### config.mk
export PLATFORM = asap7
export DESIGN_NAME = hp_rd_arbiter
export DESIGN_NICKNAME = d
export VERILOG_FILES = /design/src/rtl/hp_rd_arbiter.sv
export SDC_FILE = /design/constraint.sdc
export NUM_CORES = 1
export LEC_CHECK = 0
export ABC_AREA = 0
export BUFFER_PORTS_ARGS = -buffer_cell BUFx2_ASAP7_75t_R
export CAP_MARGIN = 20
export CORE_MARGIN = 2
export CORE_UTILIZATION = 38
export CORNER = TC
export CTS_CLUSTER_DIAMETER = 50
export CTS_CLUSTER_SIZE = 30
export DETAILED_ROUTE_END_ITERATION = 8
export PLACE_DENSITY = 0.7
export SYNTH_ARGS = -nofsm -noshare
export SYNTH_HDL_FRONTEND = slang
export SYNTH_SLANG_ARGS = --single-unit
### constraint.sdc
# times in ps, capacitances in fF
create_clock -name fclk -period 1350 [get_ports fclk]
set_input_delay 270 -clock fclk [delete_from_list [all_inputs] [get_ports fclk]]
set_output_delay 270 -clock fclk [all_outputs]
set_load 2 [all_outputs]
### src/rtl/hp_rd_arbiter.sv
// Round-robin share of one HP read port (AR/R) among N_REQ readers; single ID keeps R in grant order.
// Latency: AR 1 cycle (requester handshake t -> m_arvalid t+1), R path 0 cycles.
// Backpressure: no AR grant while ISSUE or MAX_OUTST bursts in flight; m_rready follows the owning requester's rready.
module hp_rd_arbiter #(
  parameter int N_REQ     = 4,
  parameter int ADDR_W    = 32,
  parameter int DATA_W    = 64,
  parameter int MAX_OUTST = 8
) (
  input  logic                        fclk,
  input  logic                        fclk_rst_n,
  input  logic [N_REQ-1:0]            req_arvalid,
  output logic [N_REQ-1:0]            req_arready,
  input  logic [N_REQ*ADDR_W-1:0]     req_araddr,
  input  logic [N_REQ*4-1:0]          req_arlen,
  output logic [N_REQ-1:0]            req_rvalid,
  input  logic [N_REQ-1:0]            req_rready,
  output logic [DATA_W-1:0]           req_rdata,
  output logic [1:0]                  req_rresp,
  output logic                        req_rlast,
  output logic                        m_arvalid,
  input  logic                        m_arready,
  output logic [ADDR_W-1:0]           m_araddr,
  output logic [3:0]                  m_arlen,
  output logic [5:0]                  m_arid,
  output logic [2:0]                  m_arsize,
  output logic [1:0]                  m_arburst,
  input  logic                        m_rvalid,
  output logic                        m_rready,
  input  logic [DATA_W-1:0]           m_rdata,
  input  logic [1:0]                  m_rresp,
  input  logic                        m_rlast,
  output logic [$clog2(MAX_OUTST):0]  outst_cnt,
  output logic                        err_unexp
);
  localparam int GW = $clog2(N_REQ);
  localparam int PW = $clog2(MAX_OUTST);
  localparam int CW = PW + 1;

  typedef enum logic {IDLE, ISSUE} state_t;

  state_t              state_q, state_d;
  logic [GW-1:0]       ptr_q, ptr_d;
  logic [GW-1:0]       gnt_q, gnt_d;
  logic [ADDR_W-1:0]   araddr_q, araddr_d;
  logic [3:0]          arlen_q, arlen_d;
  logic [CW-1:0]       cnt_q, cnt_d;
  logic                err_q, err_d;
  logic [PW-1:0]       wr_ptr_q, wr_ptr_d;
  logic [PW-1:0]       rd_ptr_q, rd_ptr_d;
  logic [GW-1:0]       fifo_q [MAX_OUTST];
  logic [GW-1:0]       fifo_d [MAX_OUTST];

  logic                gnt_vld;
  logic [GW-1:0]       gnt_idx;
  logic                can_grant;
  logic                empty;
  logic [GW-1:0]       head;
  logic                push;
  logic                pop;

  // First requesting index at or after ptr, wrapping around.
  always_comb begin
    gnt_vld = 1'b0;
    gnt_idx = '0;
    for (int k = 0; k < N_REQ; k++) begin
      if (!gnt_vld && req_arvalid[(int'(ptr_q) + k) % N_REQ]) begin
        gnt_vld = 1'b1;
        gnt_idx = GW'((int'(ptr_q) + k) % N_REQ);
      end
    end
  end

  assign can_grant   = (state_q == IDLE) && gnt_vld && (cnt_q < CW'(MAX_OUTST));
  assign req_arready = can_grant ? (N_REQ'(1) << gnt_idx) : '0;

  assign empty      = (cnt_q == '0);
  assign head       = fifo_q[rd_ptr_q];
  assign req_rvalid = (m_rvalid && !empty) ? (N_REQ'(1) << head) : '0;
  assign m_rready   = !empty && req_rready[head];
  assign req_rdata  = m_rdata;
  assign req_rresp  = m_rresp;
  assign req_rlast  = m_rlast;

  assign push = (state_q == ISSUE) && m_arready;
  assign pop  = m_rvalid && m_rready && m_rlast;

  always_comb begin
    state_d  = state_q;
    ptr_d    = ptr_q;
    gnt_d    = gnt_q;
    araddr_d = araddr_q;
    arlen_d  = arlen_q;
    cnt_d    = cnt_q;
    wr_ptr_d = wr_ptr_q;
    rd_ptr_d = rd_ptr_q;
    fifo_d   = fifo_q;
    err_d    = err_q | (m_rvalid & empty);

    case (state_q)
      IDLE: begin
        if (can_grant) begin
          araddr_d = req_araddr[int'(gnt_idx)*ADDR_W +: ADDR_W];
          arlen_d  = req_arlen[int'(gnt_idx)*4 +: 4];
          gnt_d    = gnt_idx;
          ptr_d    = (gnt_idx == GW'(N_REQ-1)) ? '0 : gnt_idx + GW'(1);
          state_d  = ISSUE;
        end
      end
      ISSUE: begin
        if (m_arready) state_d = IDLE;
      end
      default: state_d = IDLE;
    endcase

    if (push) begin
      fifo_d[wr_ptr_q] = gnt_q;
      wr_ptr_d         = wr_ptr_q + PW'(1);
    end
    if (pop) rd_ptr_d = rd_ptr_q + PW'(1);

    // A same-cycle push and pop leave the in-flight count alone.
    case ({push, pop})
      2'b10:   cnt_d = cnt_q + CW'(1);
      2'b01:   cnt_d = cnt_q - CW'(1);
      default: cnt_d = cnt_q;
    endcase
  end

  always_ff @(posedge fclk or negedge fclk_rst_n) begin
    if (!fclk_rst_n) begin
      state_q  <= IDLE;
      ptr_q    <= '0;
      gnt_q    <= '0;
      araddr_q <= '0;
      arlen_q  <= '0;
      cnt_q    <= '0;
      err_q    <= 1'b0;
      wr_ptr_q <= '0;
      rd_ptr_q <= '0;
      for (int i = 0; i < MAX_OUTST; i++) fifo_q[i] <= '0;
    end else begin
      state_q  <= state_d;
      ptr_q    <= ptr_d;
      gnt_q    <= gnt_d;
      araddr_q <= araddr_d;
      arlen_q  <= arlen_d;
      cnt_q    <= cnt_d;
      err_q    <= err_d;
      wr_ptr_q <= wr_ptr_d;
      rd_ptr_q <= rd_ptr_d;
      fifo_q   <= fifo_d;
    end
  end

  assign m_arvalid = (state_q == ISSUE);
  assign m_araddr  = araddr_q;
  assign m_arlen   = arlen_q;
  assign m_arid    = '0;
  assign m_arsize  = 3'($clog2(DATA_W/8));
  assign m_arburst = 2'b01;
  assign outst_cnt = cnt_q;
  assign err_unexp = err_q;

endmodule

==> impl_metrics.py, run 1 <==
metrics = {
    "place": {
        "place_congestion": 0.563,
        "port_buffers": 208,
        "dpl_cell_area_um2": 93.7,
        "dp_hpwl_um": 1630,
    },
    "timing": {
        "slew_viol_final": 0,
        "rsz0062_at_grt": "false",
        "final-setup-viol-count": 0,
        "max_freq_mhz": 1250,
        "maxSlewHeadroom": 0.285,
        "hold_viol_final": 0,
        "worstMarginPinSlew_ps": 229,
        "final.setup_skew_ps": 4.90,
        "fin_crit_sh": 0.593,
        "final.min_clock_period_ps": 800,
        "setup_tns_ps": 0,
    },
    "cts": {
        "root_buffer": "BUFx4",
        "cts_hold_buf": 0,
        "path_clk_slew_ps": 21,
        "cts_buffers": 9,
        "cts_max_path_buffers": 2,
        "cts-resized-gates": 0,
        "cts_setup_buffers": 0,
        "clkLatencyLatePin_ps": 63,
        "htreeDepth": 3,
        "tritoncts": "built",
        "cts_num_sinks": 68,
    },
    "drt": {
        "drtIter0Drc": 127,
        "vias": 6389,
        "route.detailed.drc": 0,
        "wl_per_cell_um": 2.05,
        "wl_um": 2050,
        "vias_per_cell": 6.41,
        "dr.pass1.iters": 3,
        "antenna_left": 0,
    },
    "finish": {
        "final_net_count": 1111,
        "diodes": 0,
        "drive_above_1_share": 0.446,
        "area_growth_pct": 18.4,
        "design_area_um2": 95.5,
    },
    "synthesis": {
        "synth-simple-area-share": 0.185,
        "synthAdderAreaFrac": 0.00253,
        "synth-xor-area-share": 0.0143,
        "synth_comb_area_leader": "compound AO/OA/AOI/OAI gates",
        "ys_seq_area_frac": 0.320,
        "ys_types": 36,
        "async_flop_share": 1.00,
        "synth.area.top_cells": "DFFASRHQNx1 (32%), OA211x2 (12%), NAND2x1 (11%), BUFx2 (9.9%), INVx1 (7.6%)",
        "synth_compound_area_frac": 0.289,
        "synth_flop_cell": "DFFASRHQNx1",
        "syn_area_um2": 80.7,
        "synth_seq_cells": 68,
        "syn_inst": 705,
        "yosys.area.top_type": "DFFASRHQNx1",
        "synth-warning-count": 1,
        "syn_area_per_cell_um2": 0.114,
        "synth_top_area_frac": 0.320,
    },
    "die": {
        "num_rows": 53,
        "ios": 352,
        "dieArea_um2": 345,
        "initial_utilization": 0.390,
        "die_height_um": 18.6,
        "coreArea_um2": 207,
        "dieWidth_um": 18.6,
    },
    "worst_hold_path": {
        "min_delay_path_depth": 2,
        "hp-class": "flip-flop to flip-flop",
        "min_to": "err_unexp",
        "min-delay-start": "err_unexp",
    },
    "worst_setup_path": {
        "ff2ff_path_depth": 13,
        "reg2reg_from": "rd_ptr_q[0]",
        "start_kind": "input port",
        "r2r_end": "outst_cnt[2]",
        "critical_path_class": "input port to output pin",
        "cp_max_fo": 82,
        "arrival_ps": 530,
        "cp.required_ps": 1080,
        "r2r_setup_slack_ps": 750,
        "end_kind": "output pin",
    },
    "grt": {
        "grt_pass1_wl_um": 3100,
        "grt_max_degree": 125,
        "overflow": 0,
        "gr-usage-all-layers": 0.0702,
        "grt_pass1_vias": 5866,
    },
    "outcome": {
        "status": "complete, no violations",
    },
    "power_and_ir_drop": {
        "leakage_nw": 65.7,
        "power_w": 0.000460,
        "pwr_density_cell_nw_per_um2": 4820,
        "max-vdd-ir-drop_mv": 1.56,
    },
    "job": {
        "cap_viol_max_count": 0,
    },
}
==> where the power goes <==
group | switching (W) | internal (W) | leakage, nW
combinational | 0.000149 | 0.000138 | 50.7
clock | 0.0000202 | 0.0000245 | 2.30
sequential | 0.0000220 | 0.000107 | 12.7
total | 0.000191 | 0.000269 | 65.7
==> cell families (layout without fill, tap and decap cells) <==
kind of cell	count (synthesis)	after routing
adders and majority gates	1	1
buffers and inverters	258	367
DFF	68	68
xor gates and xnor gates	7	7
other	2	79
AOI/OAI and AO/OA	206	206
and+or+nand+nor	163	163
==> critical path, stage by stage <==
cell,delay [ps]
BUFx2,22
OR4x1,39
AND3x1,20
BUFx6f,56
NAND2x1,64
NOR2x1,18
BUFx2,32
==> flip-flops by register name, summed over array words and instances, names as in the netlist <==
register	count
m_arvalid	1
fifo_q	16
err_unexp	1
outst_cnt	4
m_araddr	32
wr_ptr_q	3
rd_ptr_q	3
gnt_q	2
ptr_q	2
m_arlen	4
==> cell usage after synthesis, drive strengths merged (2+ instances only) <==
| master | n |
|---|---|
| OR3 | 5 |
| AOI211 | 3 |
| AND4 | 7 |
| NAND2 | 103 |
| AO221 | 2 |
| AOI21 | 2 |
| XNOR2 | 7 |
| OA21 | 57 |
| DFFASRHQN | 68 |
| NOR2 | 6 |
| AND3 | 10 |
| OR2 | 4 |
| AO21 | 13 |
| OA211 | 81 |
| INV | 141 |
| BUF | 117 |
| OR4 | 11 |
| AND2 | 14 |
| OAI22 | 2 |
| OAI21 | 44 |
==> layer usage <==
metal / track usage / wire [um] / vias to the layer above
M3: 0.113 / 789 / 448
M6: 0.00354 / 5 / 0
M7: 0 / 0 / -
M2: 0.140 / 719 / 3201
M5: 0.0338 / 176 / 38
M4: 0.0624 / 356 / 211
M1: - / - / 2491
==> per-stage QoR <==
stage	setup slack, ps	std cells	hold slack (ps)	util
after floorplan	644	782	68.3	-
after global placement	549	982	67.5	0.452
after detailed placement	549	982	68.0	0.452
after CTS	549	997	67.5	0.461
after global routing	536	997	71.3	0.461
final	550	997	66.6	0.461
==> placed cells by master (no fill, tap or decap), types with 8 or more instances in the layout <==
cell	netlist	layout
BUFx2	110	210
AO21x1	12	12
INVx1	140	140
AND3x1	10	10
OA211x2	81	81
NAND2x1	102	102
OA21x2	57	57
DFFASRHQNx1	68	68
BUFx4	0	9
AND2x2	13	13
TIELOx1	1	8
OR4x1	11	11
TIEHIx1	1	71
OAI21x1	44	44
==> layout make-up <==
| type | count | area [um^2] |
|---|---|---|
| fill | 1104 | 112 |
| multi-input combinational | 377 | 39.6 |
| sequential | 68 | 25.8 |
| timing repair buffer | 211 | 15.6 |
| inverter | 141 | 6.20 |
| tie | 79 | 3.46 |
| tap | 106 | 3.09 |
| clock buffer | 15 | 1.82 |
==> worst max path at each step <==
stage	start	end	slack, ps	cells past startpoint
2_1_floorplan	req_arvalid[0]	req_arready[0]	644	6
3_3_place_gp	req_arvalid[3]	req_arready[3]	549	7
3_5_place_dp	req_arvalid[3]	req_arready[3]	549	7
4_1_cts	req_arvalid[3]	req_arready[3]	549	7
5_1_grt	req_arvalid[3]	req_arready[3]	536	7
6_report	req_arvalid[3]	req_arready[3]	550	7
No activity file was read; power rests on OpenSTA's default activity.
==> run 2: changes to the inputs <==
Clock period 1350 ps to 780 ps, I/O delays scaled along.
==> run 2 against run 1 <==
Setup slack lost 320 ps. First-iteration DRC count increased by 27%. Die area stayed put. Design area up 0.32%. Clock skew is 0.85 ps lower. Flip-flop and latch count did not move. Critical path depth grew 7. Hold slack improved by 0.59 ps. Routed wire length barely moved. Sequential power increased by 74%. Critical path type is now flip-flop to flip-flop. Largest power group unchanged.
==> impl_metrics.py, run 2 (synthesis results as in run 1) <==
metrics = {
    "drt": {
        "vias_per_cell": 6.41,
        "wl_per_cell_um": 2.05,
        "dr.pass1.iters": 4,
        "wl_um": 2050,
        "antenna_left": 0,
        "vias": 6414,
        "route.detailed.drc": 0,
        "drtIter0Drc": 161,
    },
    "cts": {
        "tritoncts": "built",
        "cts_max_path_buffers": 2,
        "root_buffer": "BUFx4",
        "path_clk_slew_ps": 22,
        "clkLatencyLatePin_ps": 62,
        "cts-resized-gates": 0,
        "cts_setup_buffers": 0,
        "cts_hold_buf": 0,
        "htreeDepth": 3,
        "cts_buffers": 9,
        "cts_num_sinks": 68,
    },
    "power_and_ir_drop": {
        "max-vdd-ir-drop_mv": 2.75,
        "leakage_nw": 66.3,
        "pwr_density_cell_nw_per_um2": 8340,
    },
    "worst_setup_path": {
        "cp_max_fo": 16,
        "start_kind": "flip-flop",
        "path_cells": "INVx1 > OA211x2 > OR3x2 > NAND2x2 > AOI211x1 > BUFx3 > OR2x2 > AND2x2 > FAx1 > AND4x1 > NAND3x1 > AO21x1 > OA211x2 > AO221x1",
        "end_kind": "flip-flop",
        "critical_path_class": "flip-flop to flip-flop",
        "cp_slowest_stage_delay_ps": 93,
        "slowest_stage": "DFFASRHQNx1",
        "arrival_ps": 613,
        "critPathMostFrequentCell": "OA211x2",
        "cp.required_ps": 840,
    },
    "grt": {
        "overflow": 0,
        "grt_pass1_vias": 5829,
        "gr-usage-all-layers": 0.0702,
        "grt_max_degree": 82,
        "grt_pass1_wl_um": 3080,
    },
    "finish": {
        "layout_common_cells": "BUFx2 (208), INVx1 (140), NAND2x1 (102), OA211x2 (81), TIEHIx1 (71)",
        "layout.cells.non_filler": 1000,
        "final_common_cell": "BUFx2",
        "diodes": 0,
        "fillerInstances": 1136,
        "final_net_count": 1114,
        "largest_reg_flops": 32,
        "drive_above_1_share": 0.447,
        "area_growth_pct": 18.8,
    },
    "timing": {
        "fin_crit_sh": 0.709,
        "hold_viol_final": 0,
        "max_freq_mhz": 1810,
        "setup_ws_ps": 227,
        "final.setup_skew_ps": 4.05,
        "worstMarginPinSlew_ps": 221,
        "final.min_clock_period_ps": 553,
        "slew_viol_final": 0,
        "maxSlewHeadroom": 0.308,
        "rsz0062_at_grt": "false",
        "setup_tns_ps": 0,
        "final-setup-viol-count": 0,
    },
    "place": {
        "dp_hpwl_um": 1650,
        "pre_cts_slack_ps": 230,
        "place_congestion": 0.559,
        "port_buffers": 208,
        "dpl.cell_count": 985,
    },
    "die": {
        "num_rows": 53,
        "dieArea_um2": 345,
        "die_height_um": 18.6,
        "dieWidth_um": 18.6,
        "initial_utilization": 0.390,
        "coreArea_um2": 207,
        "ios": 352,
    },
    "job": {
        "cap_viol_max_count": 0,
    },
    "outcome": {
        "status": "complete, no violations",
    },
    "worst_hold_path": {
        "hp-class": "flip-flop to flip-flop",
    },
}
==> run 2: layer usage <==
metal | track usage | vias up | wire (um)
M6 | 0.00354 | 0 | 4
M5 | 0.0366 | 36 | 180
M7 | 0 | - | 0
M3 | 0.115 | 412 | 793
M2 | 0.138 | 3263 | 716
M1 | - | 2498 | -
M4 | 0.0604 | 205 | 351
==> run 2: path summary, 6_finish.rpt <==
| kind | start | to | slack (ps) | cells after the start |
|---|---|---|---|---|
| setup / recovery | rd_ptr_q[0] | outst_cnt[2] | 227 | 14 |
| hold / removal | err_unexp | err_unexp | 67 | 2 |
| setup reg to reg | rd_ptr_q[0] | outst_cnt[2] | 227 | 14 |
| hold reg to reg | err_unexp | err_unexp | 67 | 2 |
| max in group asynchronous | fclk_rst_n | m_araddr[5] | 590 | 2 |
| min in group asynchronous | fclk_rst_n | outst_cnt[3] | 137 | 2 |
==> run 2: where the power goes <==
| group | total (W) | internal, W | switching (W) |
|---|---|---|---|
| Clock | 0.0000788 | 0.0000421 | 0.0000367 |
| Combinational | 0.000496 | 0.000238 | 0.000258 |
| Sequential | 0.000224 | 0.000186 | 0.0000382 |
==> run 2: critical path, delay by kind of cell, from the launching register on <==
kind | cells | cell delay [ps]
and+or+nand+nor | 6 | 186
AOI/OAI and AO/OA | 5 | 154
DFF | 1 | 93
buffers and inverters | 2 | 79
adders and majority gates | 1 | 35
==> run 2: through the flow <==
stage | utilization | hold WS [ps] | cell area, um^2 | total power, W
2_1_floorplan | - | 68.3 | 84.0 | 0.000650
6_report | 0.463 | 67.2 | 95.8 | 0.000799
4_1_cts | 0.463 | 67.7 | 95.8 | 0.000805
3_3_place_gp | 0.454 | 68.2 | 94.0 | 0.000724
5_1_grt | 0.463 | 70.0 | 95.8 | 0.000837
3_5_place_dp | 0.454 | 68.1 | 94.0 | 0.000727
==> run 2: layout make-up <==
| cell class | instances | area [um^2] | share of cell area |
|---|---|---|---|
| timing repair buffer | 214 | 15.9 | 0.166 |
| tie | 79 | 3.46 | 0.0361 |
| clock buffer | 13 | 1.71 | 0.0178 |
| multi-input combinational | 377 | 39.6 | 0.413 |
| sequential | 68 | 25.8 | 0.269 |
| clock inverter | 2 | 0.160 | 0.00167 |
| inverter | 141 | 6.20 | 0.0647 |
| tap | 106 | 3.09 | 0.0323 |
==> run 3: changes to the inputs <==
Settings changed: PLACE_DENSITY 0.7 to 0.72.
Clock period 780 ps to 490 ps, I/O delays scaled along.
==> run 3 against run 2 <==
Critical path depth shrank 1. Via count shrank 0.12%. Non-clock buffer count is 8 higher. Sequential power increased by 55%. Highest routed layer unchanged. Sequential share of layout area down 0.20 points. First-iteration DRC count fell by 12%. Largest cell class unchanged. Critical path type unchanged.
==> impl_metrics.py, run 3 (synthesis results as in run 1) <==
metrics = {
    "timing": {
        "whs_ps": 39.7,
        "hold_viol_final": 0,
        "setup_tns_ps": 0,
        "final.min_clock_period_ps": 465,
        "final-setup-viol-count": 0,
        "final.setup_skew_ps": 4.23,
        "fin_crit_sh": 0.950,
        "maxSlewHeadroom": 0.405,
        "max_freq_mhz": 2150,
        "rsz0062_at_grt": "false",
        "worstMarginPinSlew_ps": 190,
        "slew_viol_final": 0,
    },
    "finish": {
        "utilization": 0.466,
        "layout_common_cells": "BUFx2 (208), INVx1 (140), NAND2x1 (102), OA211x2 (81), TIEHIx1 (71)",
        "design_area_um2": 96.5,
        "area_growth_pct": 19.7,
        "fillerInstances": 1151,
        "diodes": 0,
        "final_common_cell": "BUFx2",
        "largest_reg_flops": 32,
        "drive_above_1_share": 0.453,
        "final_net_count": 1122,
    },
    "drt": {
        "wl_um": 2030,
        "wl_m2_um": 688,
        "vias_per_cell": 6.35,
        "antenna_left": 0,
        "drtIter0Drc": 141,
        "vias": 6406,
        "routed.top_layer": "M6",
        "route.detailed.drc": 0,
        "wl_m3_um": 812,
        "wl_m4_um": 362,
        "dr.pass1.iters": 4,
        "wl_per_cell_um": 2.01,
    },
    "die": {
        "num_rows": 53,
        "die_height_um": 18.6,
        "coreArea_um2": 207,
        "ios": 352,
        "dieArea_um2": 345,
        "dieWidth_um": 18.6,
        "initial_utilization": 0.390,
    },
    "worst_hold_path": {
        "hp-class": "input port to async pin",
    },
    "worst_setup_path": {
        "cp_max_fo": 7,
        "end_kind": "flip-flop",
        "cp.required_ps": 553,
        "start_kind": "flip-flop",
        "arrival_ps": 528,
        "critical_path_class": "flip-flop to flip-flop",
    },
    "cts": {
        "cts_num_sinks": 68,
        "cts_setup_buffers": 0,
        "cts_hold_buf": 0,
        "root_buffer": "BUFx4",
        "cts_max_path_buffers": 2,
        "tritoncts": "built",
        "cts_buffers": 9,
        "htreeDepth": 3,
        "clkLatencyLatePin_ps": 64,
        "path_clk_slew_ps": 24,
        "cts-resized-gates": 0,
    },
    "grt": {
        "gr-usage-all-layers": 0.0687,
        "grt_pass1_vias": 5851,
        "grt_pass1_wl_um": 3030,
        "overflow": 0,
        "grt_max_degree": 78,
    },
    "place": {
        "place_congestion": 0.550,
        "dpl_cell_area_um2": 94.7,
        "dp_hpwl_um": 1640,
        "port_buffers": 208,
    },
    "power_and_ir_drop": {
        "pwr_density_cell_nw_per_um2": 13300,
        "leakage_nw": 67.1,
        "max-vdd-ir-drop_mv": 3.80,
    },
    "job": {
        "cap_viol_max_count": 0,
    },
    "outcome": {
        "status": "complete, no violations",
    },
}
-- run 3: changes by cell type in the layout (fill, tap and decap cells not counted) --
cell	previous run	this run
BUFx3	3	11
BUFx8	1	0
INVx3	2	3
INVx5	0	1
-- run 3: worst paths after layout --
check	slack [ps]	to	cells after the start	startpoint
max	25	outst_cnt[2]	13	rd_ptr_q[0]
min	40	m_araddr[18]	1	fclk_rst_n
min reg2reg	67	err_unexp	2	err_unexp
max in group asynchronous	330	m_arlen[0]	2	fclk_rst_n
max reg2reg	25	outst_cnt[2]	13	rd_ptr_q[0]
min in group fclk	54	err_unexp	2	m_rvalid
-- run 3: per-layer routing --
layer / track usage / vias to the layer above
M1: - / 2514
M6: 0.00478 / 0
M5: 0.0295 / 40
M3: 0.116 / 450
M7: 0 / -
M2: 0.132 / 3192
M4: 0.0633 / 210
-- run 3: worst max-delay path, cell delays in order, from the launching register on --
cell	delay [ps]
DFFASRHQNx1	70
INVx1	29
OA211x2	47
OR3x2	44
NAND2x2	26
AOI211x1	20
OR2x2	33
AND2x2	23
FAx1	26
AND4x1	46
NAND3x1	13
AO21x1	22
OA211x2	34
AO221x1	31
-- run 3: where the power goes --
part	internal (W)	switching [W]	total (W)
clock network	0.0000623	0.0000637	0.000126
logic	0.000387	0.000422	0.000810
registers	0.000295	0.0000523	0.000348
total	0.000745	0.000538	0.00128
-- run 3: cell type report --
class / count / area [um^2] / area share
Sequential cell: 68 / 25.8 / 0.267
Inverter: 141 / 6.20 / 0.0642
Timing Repair Buffer: 222 / 16.6 / 0.172
Clock inverter: 4 / 0.335 / 0.00347
Tie cell: 79 / 3.46 / 0.0358
Tap cell: 106 / 3.09 / 0.0320
Multi-Input combinational cell: 377 / 39.6 / 0.410
Clock buffer: 12 / 1.53 / 0.0159
-- run 3: stage by stage --
stage          setup WS [ps]  power [W]  cells
3_5_place_dp            29.6    0.00117    993
5_1_grt                 10.7    0.00134   1009
6_report                24.7    0.00128   1009
2_1_floorplan           14.0    0.00104    782
4_1_cts                 26.7    0.00129   1009
3_3_place_gp            34.3    0.00116    993
